==> config.mk <==
export PLATFORM = ihp-sg13g2
export DESIGN_NAME = gpio_apb_arb
export DESIGN_NICKNAME = d
export VERILOG_FILES = /design/src/rtl/gpio_apb_arb_pkg.sv /design/src/rtl/gpio_apb_rr_arb.sv /design/src/rtl/gpio_apb_arb.sv
export SDC_FILE = /design/constraint.sdc
export NUM_CORES = 1
export LEC_CHECK = 0
export BUFFER_PORTS_ARGS = -buffer_cell sg13g2_buf_4
export CORE_MARGIN = 20
export CORE_UTILIZATION = 25
export CTS_CLUSTER_DIAMETER = 80
export DETAILED_ROUTE_END_ITERATION = 8
export GPL_TIMING_DRIVEN = 0
export HOLD_SLACK_MARGIN = 0.03
export SKIP_LAST_GASP = 1
export SLEW_MARGIN = 15
export SYNTH_ARGS = -nofsm -noshare
export SYNTH_HDL_FRONTEND = slang
export SYNTH_SLANG_ARGS = --single-unit
==> constraint.sdc <==
create_clock -name pclk -period 0.94 [get_ports pclk]
set_input_delay 0.141 -clock pclk [delete_from_list [all_inputs] [get_ports pclk]]
set_output_delay 0.141 -clock pclk [all_outputs]
set_load 0.05 [all_outputs]
==> src/rtl/gpio_apb_arb_pkg.sv <==
// gpio_apb_arb_pkg: FSM state type, default widths and port indices for gpio_apb_arb
package gpio_apb_arb_pkg;
  typedef enum logic [1:0] {IDLE, SETUP, ACCESS} state_t;
  localparam int DEF_ADDR_W = 6;
  localparam int DEF_DATA_W = 32;
  localparam int SW = 0;
  localparam int LP = 1;
endpackage

==> src/rtl/gpio_apb_rr_arb.sv <==
// gpio_apb_rr_arb: 2-way sw/lp grant, round-robin or lp fixed priority when GPIO_APB_ARB_LP_PRIO_EN is defined
module gpio_apb_rr_arb
  import gpio_apb_arb_pkg::*;
(
  input  logic       clk,
  input  logic       rst,
  input  logic       en,
  input  logic [1:0] valid,
  output logic [1:0] gnt
);
`ifdef GPIO_APB_ARB_LP_PRIO_EN
  assign gnt[LP] = en && valid[LP];
  assign gnt[SW] = en && valid[SW] && !valid[LP];
`else
  logic last_lp;
  assign gnt[SW] = en && valid[SW] && (!valid[LP] || last_lp);
  assign gnt[LP] = en && valid[LP] && (!valid[SW] || !last_lp);
  always_ff @(posedge clk)
    if (rst) last_lp <= 1'b1;
    else if (|gnt) last_lp <= gnt[LP];
`endif
endmodule

==> src/rtl/gpio_apb_arb.sv <==
// gpio_apb_arb: two-requester APB master for a GPIO slave; define GPIO_APB_ARB_LP_PRIO_EN for lp fixed priority
module gpio_apb_arb
  import gpio_apb_arb_pkg::*;
#(
  parameter int ADDR_W = DEF_ADDR_W,
  parameter int DATA_W = DEF_DATA_W
) (
  input  logic              pclk,
  input  logic              p_reset,
  input  logic              sw_req_valid,
  output logic              sw_req_ready,
  input  logic              sw_req_write,
  input  logic [ADDR_W-1:0] sw_req_addr,
  input  logic [DATA_W-1:0] sw_req_wdata,
  output logic              sw_rsp_valid,
  input  logic              lp_req_valid,
  output logic              lp_req_ready,
  input  logic              lp_req_write,
  input  logic [ADDR_W-1:0] lp_req_addr,
  input  logic [DATA_W-1:0] lp_req_wdata,
  output logic              lp_rsp_valid,
  output logic [DATA_W-1:0] rsp_rdata,
  output logic              psel,
  output logic              penable,
  output logic              pwrite,
  output logic [ADDR_W-1:0] paddr,
  output logic [DATA_W-1:0] pwdata,
  input  logic [DATA_W-1:0] prdata,
  output logic              busy
);
  state_t state, state_nx;
  logic [1:0] gnt;
  logic owner_lp;
  gpio_apb_rr_arb u_arb (
    .clk  (pclk),
    .rst  (p_reset),
    .en   (state == IDLE),
    .valid({lp_req_valid, sw_req_valid}),
    .gnt  (gnt)
  );
  assign sw_req_ready = gnt[SW];
  assign lp_req_ready = gnt[LP];
  always_comb state_nx = state == IDLE ? (|gnt ? SETUP : IDLE) : state == SETUP ? ACCESS : IDLE;
  always_ff @(posedge pclk)
    if (p_reset) state <= IDLE;
    else state <= state_nx;
  always_ff @(posedge pclk)
    if (p_reset) begin
      psel         <= 1'b0;
      penable      <= 1'b0;
      busy         <= 1'b0;
      pwrite       <= 1'b0;
      paddr        <= '0;
      pwdata       <= '0;
      owner_lp     <= 1'b0;
      sw_rsp_valid <= 1'b0;
      lp_rsp_valid <= 1'b0;
      rsp_rdata    <= '0;
    end else begin
      psel         <= state_nx != IDLE;
      penable      <= state_nx == ACCESS;
      busy         <= state_nx != IDLE;
      sw_rsp_valid <= state == ACCESS && !owner_lp;
      lp_rsp_valid <= state == ACCESS && owner_lp;
      if (|gnt) begin
        pwrite   <= gnt[LP] ? lp_req_write : sw_req_write;
        paddr    <= gnt[LP] ? lp_req_addr : sw_req_addr;
        pwdata   <= gnt[LP] ? lp_req_wdata : sw_req_wdata;
        owner_lp <= gnt[LP];
      end
      if (state == ACCESS && !pwrite) rsp_rdata <= prdata;
    end
endmodule

* Yosys cells after proc, flatten, opt, wreduce, memory -nomap -nowiden
Index checks and enable logic that the tools add are counted.
** Operators by class
- Equal/unequal tests :: 3
- Multiplexer cells :: 6
- Reduce and logical (&&, ||, !) cells :: 17
** Operator list (number)
- two-way mux 32 bit :: 1
- logical AND 1 bit :: 7
- two-way mux 6 bit :: 1
- logical NOT 1 bit :: 5
- equality test 2 bit (second input constant) :: 2
- two-way mux 2 bit :: 2
- equality test 2 x 1 -> 1 bit (second input constant) :: 1
- logical NOT 2 bit :: 1
- logical OR 1 bit :: 2
- two-way mux 1 bit :: 2
- nonzero test 2 bit :: 1
- OR reduction 2 bit :: 1
** Storage, ports and cells
- Register bits after elaboration :: 79
- Output and inout port bits :: 78

* Depth between registers and ports, before layout
Gate-level depths: netlist of the first run.
- Depth in word-level cells :: 7
- Mapped depth :: 7

* By module
Synthesis of the first run repeated with hierarchy kept, for this count alone.
** Unflattened totals
- Cell total of the unflattened synthesis :: 385
- Area total of the unflattened synthesis :: 7199.5 um2
** By module, submodules not included
- gpio_apb_arb :: instances 1, cells an instance 375, area an instance 7070.7 um2, seq. area each 3772.1 um2
- gpio_apb_rr_arb :: instances 1, cells an instance 10, area an instance 128.8 um2, seq. area each 49.0 um2

* Worst setup path before layout of the first run
OpenSTA, ideal clock, no wires.
- Kind :: register -> register
- From :: register state[1]
- To :: register pwdata[10]
- Arrival :: 0.903 ns
- Required time :: 0.802 ns
- Setup slack :: -0.101 ns
- Cell stages (with the launch flop) :: 7
- Path buffers :: 2
- Period minus slack after synthesis :: 1.041 ns
- Cells stage by stage :: dfrbpq_1 nor2_2 nand3_1 buf_4 buf_1 nand2_1 a221oi_1
** Between the ends
- Cells in the longest elaborated chain, start to end :: 4
- Elaborated cells between the ends (all ways) :: 7
- Those cells by class :: mux (1); reduce/logical (6)
** RTL lines
- start: declaration :: line gpio_apb_arb.sv:31 : state_t state, state_nx;
- start signal: assignment :: line gpio_apb_arb.sv:46 : else state <= state_nx;
- logical NOT 2 bit (*) :: line gpio_apb_arb.sv:37 : .en (state == IDLE),
- logical AND 1 bit, on equally long branches (2 in series) :: line gpio_apb_rr_arb.sv:17, gpio_apb_rr_arb.sv:16
- two-way mux 32 bit or OR reduction 2 bit (tied branches) :: line gpio_apb_arb.sv:68, gpio_apb_arb.sv:65
- end signal: assignment :: line gpio_apb_arb.sv:68 : pwdata <= gnt[LP] ? lp_req_wdata : sw_req_wdata;
- end: declaration :: line gpio_apb_arb.sv:27 : output logic [DATA_W-1:0] pwdata,
Every way passes the cells marked *; elsewhere a longest branch is shown, timed or not.
A chain may end at the register's enable or synchronous reset.

* Final worst setup path of the first run
- From :: register state[1]
- To :: output port lp_req_ready
** Between the ends
- Cells in the longest elaborated chain, start to end :: 3
** RTL lines
- logical NOT 2 bit :: line gpio_apb_arb.sv:37
- logical AND 1 bit (2 in series) :: line gpio_apb_rr_arb.sv:17 : assign gnt[LP] = en && valid[LP] && (!valid[SW] || !last_lp);
- end: declaration :: line gpio_apb_arb.sv:17 : output logic lp_req_ready,
No other way between the ends.

==> qor.txt, run 1 <==
Slew HR - 0.893
share of post-route cells with drive strength above 1 - 0.460
top-area cell type share of the netlist area - 0.584
Simple-Gate Fraction of Synth Area - 0.136
mux contribution to synthesized area - 0
Min-Delay Path Class - in -> reg
Reg power frac - 0.439
failing checks - max-fanout violations, negative setup slack
unrepaired setup endpoints after global routing - yes
antenna cell count - 0
final worst-path cycle share - 1.14
Slew Viols, Final - 0
Crit path max-delay family - buffers and inverters
net switching power - 2.44 mW
part of the power in the clock network - 0.350
DRC errors left - 0
post-DR wirelength/cell - 28.6 um
max-fanout violation count - 1
I/O pin total - 192
CP max stage delay - 190 ps
DP Wirelength - 16500 um
CTS HTree Levels - 4
root buf cell - buf_8
Cells after DPL - 685
Distinct cells, synth - 19
CP endpoint kind - primary output
Crit Path Category - reg -> out
Mapped Area - 0.00655 mm2
CTS tree - done
Critical Path Fanout Max - 3
fmax - 933 MHz
initial antenna violation count - 0
XOR/XNOR Fraction of Synth Area - 0
Internal - 8.74 mW
CTS buffer count - 17
Final Hold Vio Count - 0
post-synthesis register bit count - 78
Pre-antenna DRT Iters - 4
CTS Sinks - 78
# setup viols final - 69
die height - 202 um
average via count per standard cell - 4.88
PD cells - 804 mW/mm2
sequential-to-total area share from yosys stat - 0.584
Avg Cell Area, Syn - 16.9 um2
Starting Density - 0.256
routed vias - 3998
Compound-Gate Fraction of Synth Area - 0.188
vias in the first global route - 4498
post-route ant nets - 0
Worst-Skew Late Latency - 300 ps
DR iter-0 viols - 172
Slowest cell on crit path - dfrbpq_2
most common cell type on the critical path - buf_16
core area - 0.0256 mm2
CP Data Arrival Time - 930 ps
Total Routing Usage GR - 0.0747
Comb power frac - 0.210
final setup margin - -132 ps
grt total ovfl - 0
row count - 42
Tapcell Cnt - 0
die width - 202 um
Leak - 897 nW
CP startpoint kind - register
pin count of the biggest net entering global routing - 17
# fillers - 1342
Required @ worst endpoint - 800 ps
Synth Warn # - 1
Finished Layout Cells - 819
peak supply drop - 19700 uV
Mapped Cells - 388
number of port buffers - 190
drt total wl - 23400 um
Clock Path Buffers - 2
worst path cell trace - nor2_2, nand3_1, buf_4, inv_8, buf_16, buf_16
Synth area leaders - dfrbpq_1, nand2_1, a21oi_1
final instance area - 0.0139 mm2
Fin Clk Skew - 5.71 ps
first-pass GRT wire length - 33500 um
Slew @ Worst Pin - 268 ps
dpl cell area - 0.0101 mm2
worst path bufs/invs - 4
largest family of logic cells by synthesized area - compound AO/OA/AOI/OAI gates
min Tclk post-route - 1070 ps
RD Place Congestion - 0.606
Synth area leader - dfrbpq_1
Area Overhead vs Synth - 112%
outcome - finished, violations left
final net count - 920
switching fraction of total power - 0.218
Clock Pin Slew Worst Setup and Hold Paths - 30 ps
die footprint - 0.0407 mm2
Max-Cap Viols - 0
## cell type report
cell class,count,area (um2),area share
plain buffers,29,579,0.0417
tie cells,78,566,0.0407
clock inverters,2,10.9,0.000783
inverters,43,247,0.0178
clock buffers,30,844,0.0607
flip-flops and latches,78,3830,0.275
multi-input cells,231,2600,0.187
repair buffers,328,5230,0.376
## cells in the final DEF (no fill, tap or decap)
cell type      count
a21oi_2           53
a221oi_1          39
nor3_1             1
buf_1             47
nand3b_1           1
inv_1             44
buf_2             12
dfrbpq_2           3
nand2b_1           2
nand3_1            2
nor2_2             2
o21ai_1            1
or2_1              1
buf_4            192
nand2_1           59
a21oi_1           19
tiehi             78
buf_8             32
nor2_1             2
buf_16            33
nand2_2           46
dfrbpq_1          75
inv_8              1
nand2b_2           1
nor3_2             2
dlygate4sd3_1     71
## Yosys cell counts, drive strengths merged
| cell type | count |
|---|---|
| tiehi | 1 |
| nand3 | 2 |
| nand3b | 1 |
| nand2b | 3 |
| nor3 | 3 |
| o21ai | 1 |
| nand2 | 105 |
| or2 | 1 |
| inv | 43 |
| buf | 35 |
| nor2 | 4 |
| a221oi | 39 |
| a21oi | 72 |
| dfrbpq | 78 |
## metal layers
metal   routed length, um  vias to the layer above  track usage
Metal4                236                        0      0.00204
Metal1                  -                     2148            -
Metal2              12400                     1808        0.177
Metal5                  0                        -            0
Metal3              10700                       42        0.126
## stage by stage
| step | hold WS (ps) | util | TNS, ps | power [mW] | worst slack (ps) |
|---|---|---|---|---|---|
| after floorplan | 247 | - | 0 | 5.79 | 0.907 |
| after global placement | 270 | 0.386 | -4820 | 6.53 | -124 |
| after detailed placement | 272 | 0.395 | -16870 | 6.60 | -320 |
| after CTS | 31.6 | 0.514 | -5080 | 11.1 | -161 |
| after global routing | 34.1 | 0.543 | -9680 | 11.6 | -212 |
| final | 40.1 | 0.543 | -5320 | 11.2 | -132 |
## final timing paths
check	from	to	slack, ps	cells past startpoint
setup / recovery	state[1]	lp_req_ready	-130	6
hold / removal	sw_req_addr[1]	paddr[1]	40	3
setup reg to reg	state[0]	rsp_rdata[24]	-120	9
hold reg to reg	state[1]	state[1]	280	1
## worst min-delay path, stage by stage
cell      delay, ps
buf_4            60
nand2_1          30
a221oi_1         60
## cells by family after synthesis
group                  Yosys count
AO/OA/AOI/OAI                  112
AND/OR/NAND/NOR                119
other                            1
buffers and inverters           78
flip-flops                      78
## registers in the layout, summed over array words and instances (netlist names)
signal / count
rsp_rdata: 32
u_arb.last_lp: 1
pwrite: 1
lp_rsp_valid: 1
pwdata: 32
owner_lp: 1
state: 2
paddr: 6
sw_rsp_valid: 1
busy: 1
## power groups by stage
stage	sequential (mW)	clock, mW	combinational (mW)
after floorplan	5.31	0	0.487
after global placement	4.93	0	1.60
after detailed placement	4.94	0	1.66
after CTS	4.90	3.99	2.19
after global routing	4.93	4.15	2.50
final	4.91	3.92	2.35
## timing repair
item | 4_1_cts | 5_1_grt
setup buffers | 32 | 10
pin swaps | 35 | 49
hold buffers | 69 | 2
endpoints found under the setup margin | 68 | 77
hold endpoints to repair | 67 | 2
resized for setup | 122 | 114
(Power assumes the default switching activity.)
==> inputs of run 2 (changes only) <==
--- a/config.mk
+++ b/config.mk
@@ -19 +19,2 @@
 export SYNTH_SLANG_ARGS = --single-unit
+export TNS_END_PERCENT = 30
==> constraint.sdc (replaced) <==
create_clock -name pclk -period 0.94 [get_ports pclk]
set_input_delay 0.094 -clock pclk [delete_from_list [all_inputs] [get_ports pclk]]
set_output_delay 0.094 -clock pclk [all_outputs]
set_load 0.05 [all_outputs]
==> qor.txt, run 2 (same netlist as run 1, synthesis figures left out) <==
switching fraction of total power - 0.215 (was 0.218)
Worst-Skew Late Latency - 300 ps (about the same)
commonest non-fill, non-tap cell in the layout - buf_4 (unchanged)
Slew Viols, Final - 0 (unchanged)
Slowest cell on crit path - dfrbpq_2 (unchanged)
Leak - 906 nW (was 897 nW)
fmax - 916 MHz (was 933 MHz)
Crit path max-delay family - buffers and inverters (unchanged)
routed vias - 4150 (was 3998)
Core Util, Final - 0.531 (was 0.543)
min Tclk post-route - 1090 ps (was 1070 ps)
worst path bufs/invs - 4 (unchanged)
vias in the first global route - 4633 (was 4498)
pin count of the biggest net entering global routing - 17 (unchanged)
most common cell type on the critical path - buf_16 (unchanged)
final setup margin - -151 ps (was -132 ps)
Slew @ Worst Pin - 253 ps (was 268 ps)
unrepaired setup endpoints after global routing - yes (unchanged)
commonest non-fill, non-tap cells in the layout - buf_4, dlygate4sd3_1, nand2_1 (was buf_4, tiehi, dfrbpq_1)
post-route ant nets - 0 (unchanged)
DP Wirelength - 16800 um (was 16500 um)
Final Hold Vio Count - 0 (unchanged)
Critical Path Fanout Max - 5 (was 3)
CTS HTree Levels - 4 (unchanged)
post-DR wirelength/cell - 28.0 um (was 28.6 um)
# setup viols final - 68 (was 69)
CTS buffer count - 17 (unchanged)
TNS Setup - -6240 ps (was -5320 ps)
max-fanout violation count - 1 (unchanged)
RD Place Congestion - 0.601 (was 0.606)
Crit Path Category - reg -> out (unchanged)
row count - 42 (unchanged)
Reg power frac - 0.446 (was 0.439)
antenna cell count - 0 (unchanged)
worst path cell trace - nor2_2, nand3_1, buf_8, inv_8, buf_16, buf_16 (was nor2_2, nand3_1, buf_4, inv_8, buf_16, buf_16)
CP max stage delay - 200 ps (was 190 ps)
CTS tree - done (unchanged)
Largest regs - pwdata: 32 flops, rsp_rdata: 32 flops, paddr: 6 flops (unchanged)
initial antenna violation count - 0 (unchanged)
Comb power frac - 0.202 (was 0.210)
final instance area - 0.0136 mm2 (was 0.0139 mm2)
Area Overhead vs Synth - 108% (was 112%)
Max-Cap Viols - 0 (unchanged)
CTS Sinks - 78 (unchanged)
part of the power in the clock network - 0.353 (was 0.350)
CP endpoint kind - primary output (unchanged)
Tapcell Cnt - 0 (unchanged)
final net count - 951 (was 920)
Total Routing Usage GR - 0.0790 (was 0.0747)
CP startpoint kind - register (unchanged)
Slew HR - 0.899 (was 0.893)
Fin Clk Skew - 9.98 ps (was 5.71 ps)
dpl cell area - 0.0101 mm2 (unchanged)
root buf cell - buf_8 (unchanged)
Clock Pin Slew Worst Setup and Hold Paths - 30 ps (about the same)
die width - 202 um (unchanged)
peak supply drop - 12700 uV (was 19700 uV)
Hold Worst Slack - 89.1 ps (was 40.1 ps)
Internal - 8.65 mW (was 8.74 mW)
average via count per standard cell - 4.88 (about the same)
core area - 0.0256 mm2 (unchanged)
# fillers - 1345 (was 1342)
failing checks - max-fanout violations, negative setup slack (unchanged)
first-pass GRT wire length - 35500 um (was 33500 um)
Clock Path Buffers - 2 (unchanged)
die height - 202 um (unchanged)
number of port buffers - 190 (unchanged)
DRC errors left - 0 (unchanged)
PD cells - 810 mW/mm2 (was 804 mW/mm2)
outcome - finished, violations left (unchanged)
die footprint - 0.0407 mm2 (unchanged)
Min-Delay Path Class - in -> reg (unchanged)
Required @ worst endpoint - 850 ps (was 800 ps)
I/O pin total - 192 (unchanged)
Pre-antenna DRT Iters - 4 (unchanged)
DR iter-0 viols - 199 (was 172)
drt total wl - 23800 um (was 23400 um)
grt total ovfl - 0 (unchanged)
final worst-path cycle share - 1.16 (was 1.14)
net switching power - 2.36 mW (was 2.44 mW)
CP Data Arrival Time - 1000 ps (was 930 ps)
share of post-route cells with drive strength above 1 - 0.341 (was 0.460)
Starting Density - 0.256 (unchanged)
run 2: cell count changes in the layout (fill, tap and decap cells not counted), sizes merged:
| cell | delta |
|---|---|
| dlygate4sd3 | +40 |
| buf | -9 |
run 2: worst reg2reg max path, stage by stage, from the launching register on:
cell and delay, ps:
dfrbpq_2 200, nor2_2 90, nand3_1 120, buf_8 120
buf_1 80, buf_8 80, buf_8 70, buf_8 80
nand2_1 50, a221oi_1 80
run 2: path summary, 6_finish.rpt:
check / end / cells past startpoint / startpoint / slack, ps
max: lp_req_ready / 6 / state[1] / -150
min: lp_rsp_valid / 3 / p_reset / 90
max reg2reg: pwdata[16] / 9 / state[1] / -150
min reg2reg: sw_rsp_valid / 1 / owner_lp / 270
run 2: metrics by stage:
stage / total power, mW / setup slack (ps) / std cells
after floorplan: 5.79 / -4.22 / 465
after global placement: 6.53 / -134 / 655
after detailed placement: 6.60 / -271 / 685
after CTS: 11.0 / -198 / 848
after global routing: 11.4 / -224 / 850
final: 11.0 / -151 / 850
run 2: final cells by class:
cell class	instances	area [um2]	area share
multi-input combinational	231	2280	0.168
buffer	32	405	0.0298
timing repair buffer	356	5410	0.398
tie	78	566	0.0416
clock buffer	30	844	0.0621
inverter	43	247	0.0182
sequential	78	3820	0.281
clock inverter	2	10.9	0.000801
run 2: repair_timing:
action / CTS / global route
hold buffers: 111 / 0
setup buffers: 21 / 7
hold endpoints to repair: 73 / 0
endpoints found under the setup margin: 72 / 74
resized for setup: 76 / 34
pin swaps: 25 / 16
run 2: power by group through the flow:
stage | Clock (mW) | Combinational [mW] | Sequential (mW)
finish | 3.89 | 2.22 | 4.91
CTS | 3.98 | 2.12 | 4.90
detailed placement | 0 | 1.66 | 4.94
global route | 4.11 | 2.36 | 4.92
floorplan | 0 | 0.487 | 5.31
global placement | 0 | 1.60 | 4.93
run 2: layer usage:
metal | vias up | wire [um] | track usage
Metal1 | 2215 | - | -
Metal2 | 1886 | 12700 | 0.193
Metal3 | 49 | 10600 | 0.127
Metal4 | 0 | 487 | 0.00312
Metal5 | - | 0 | 0
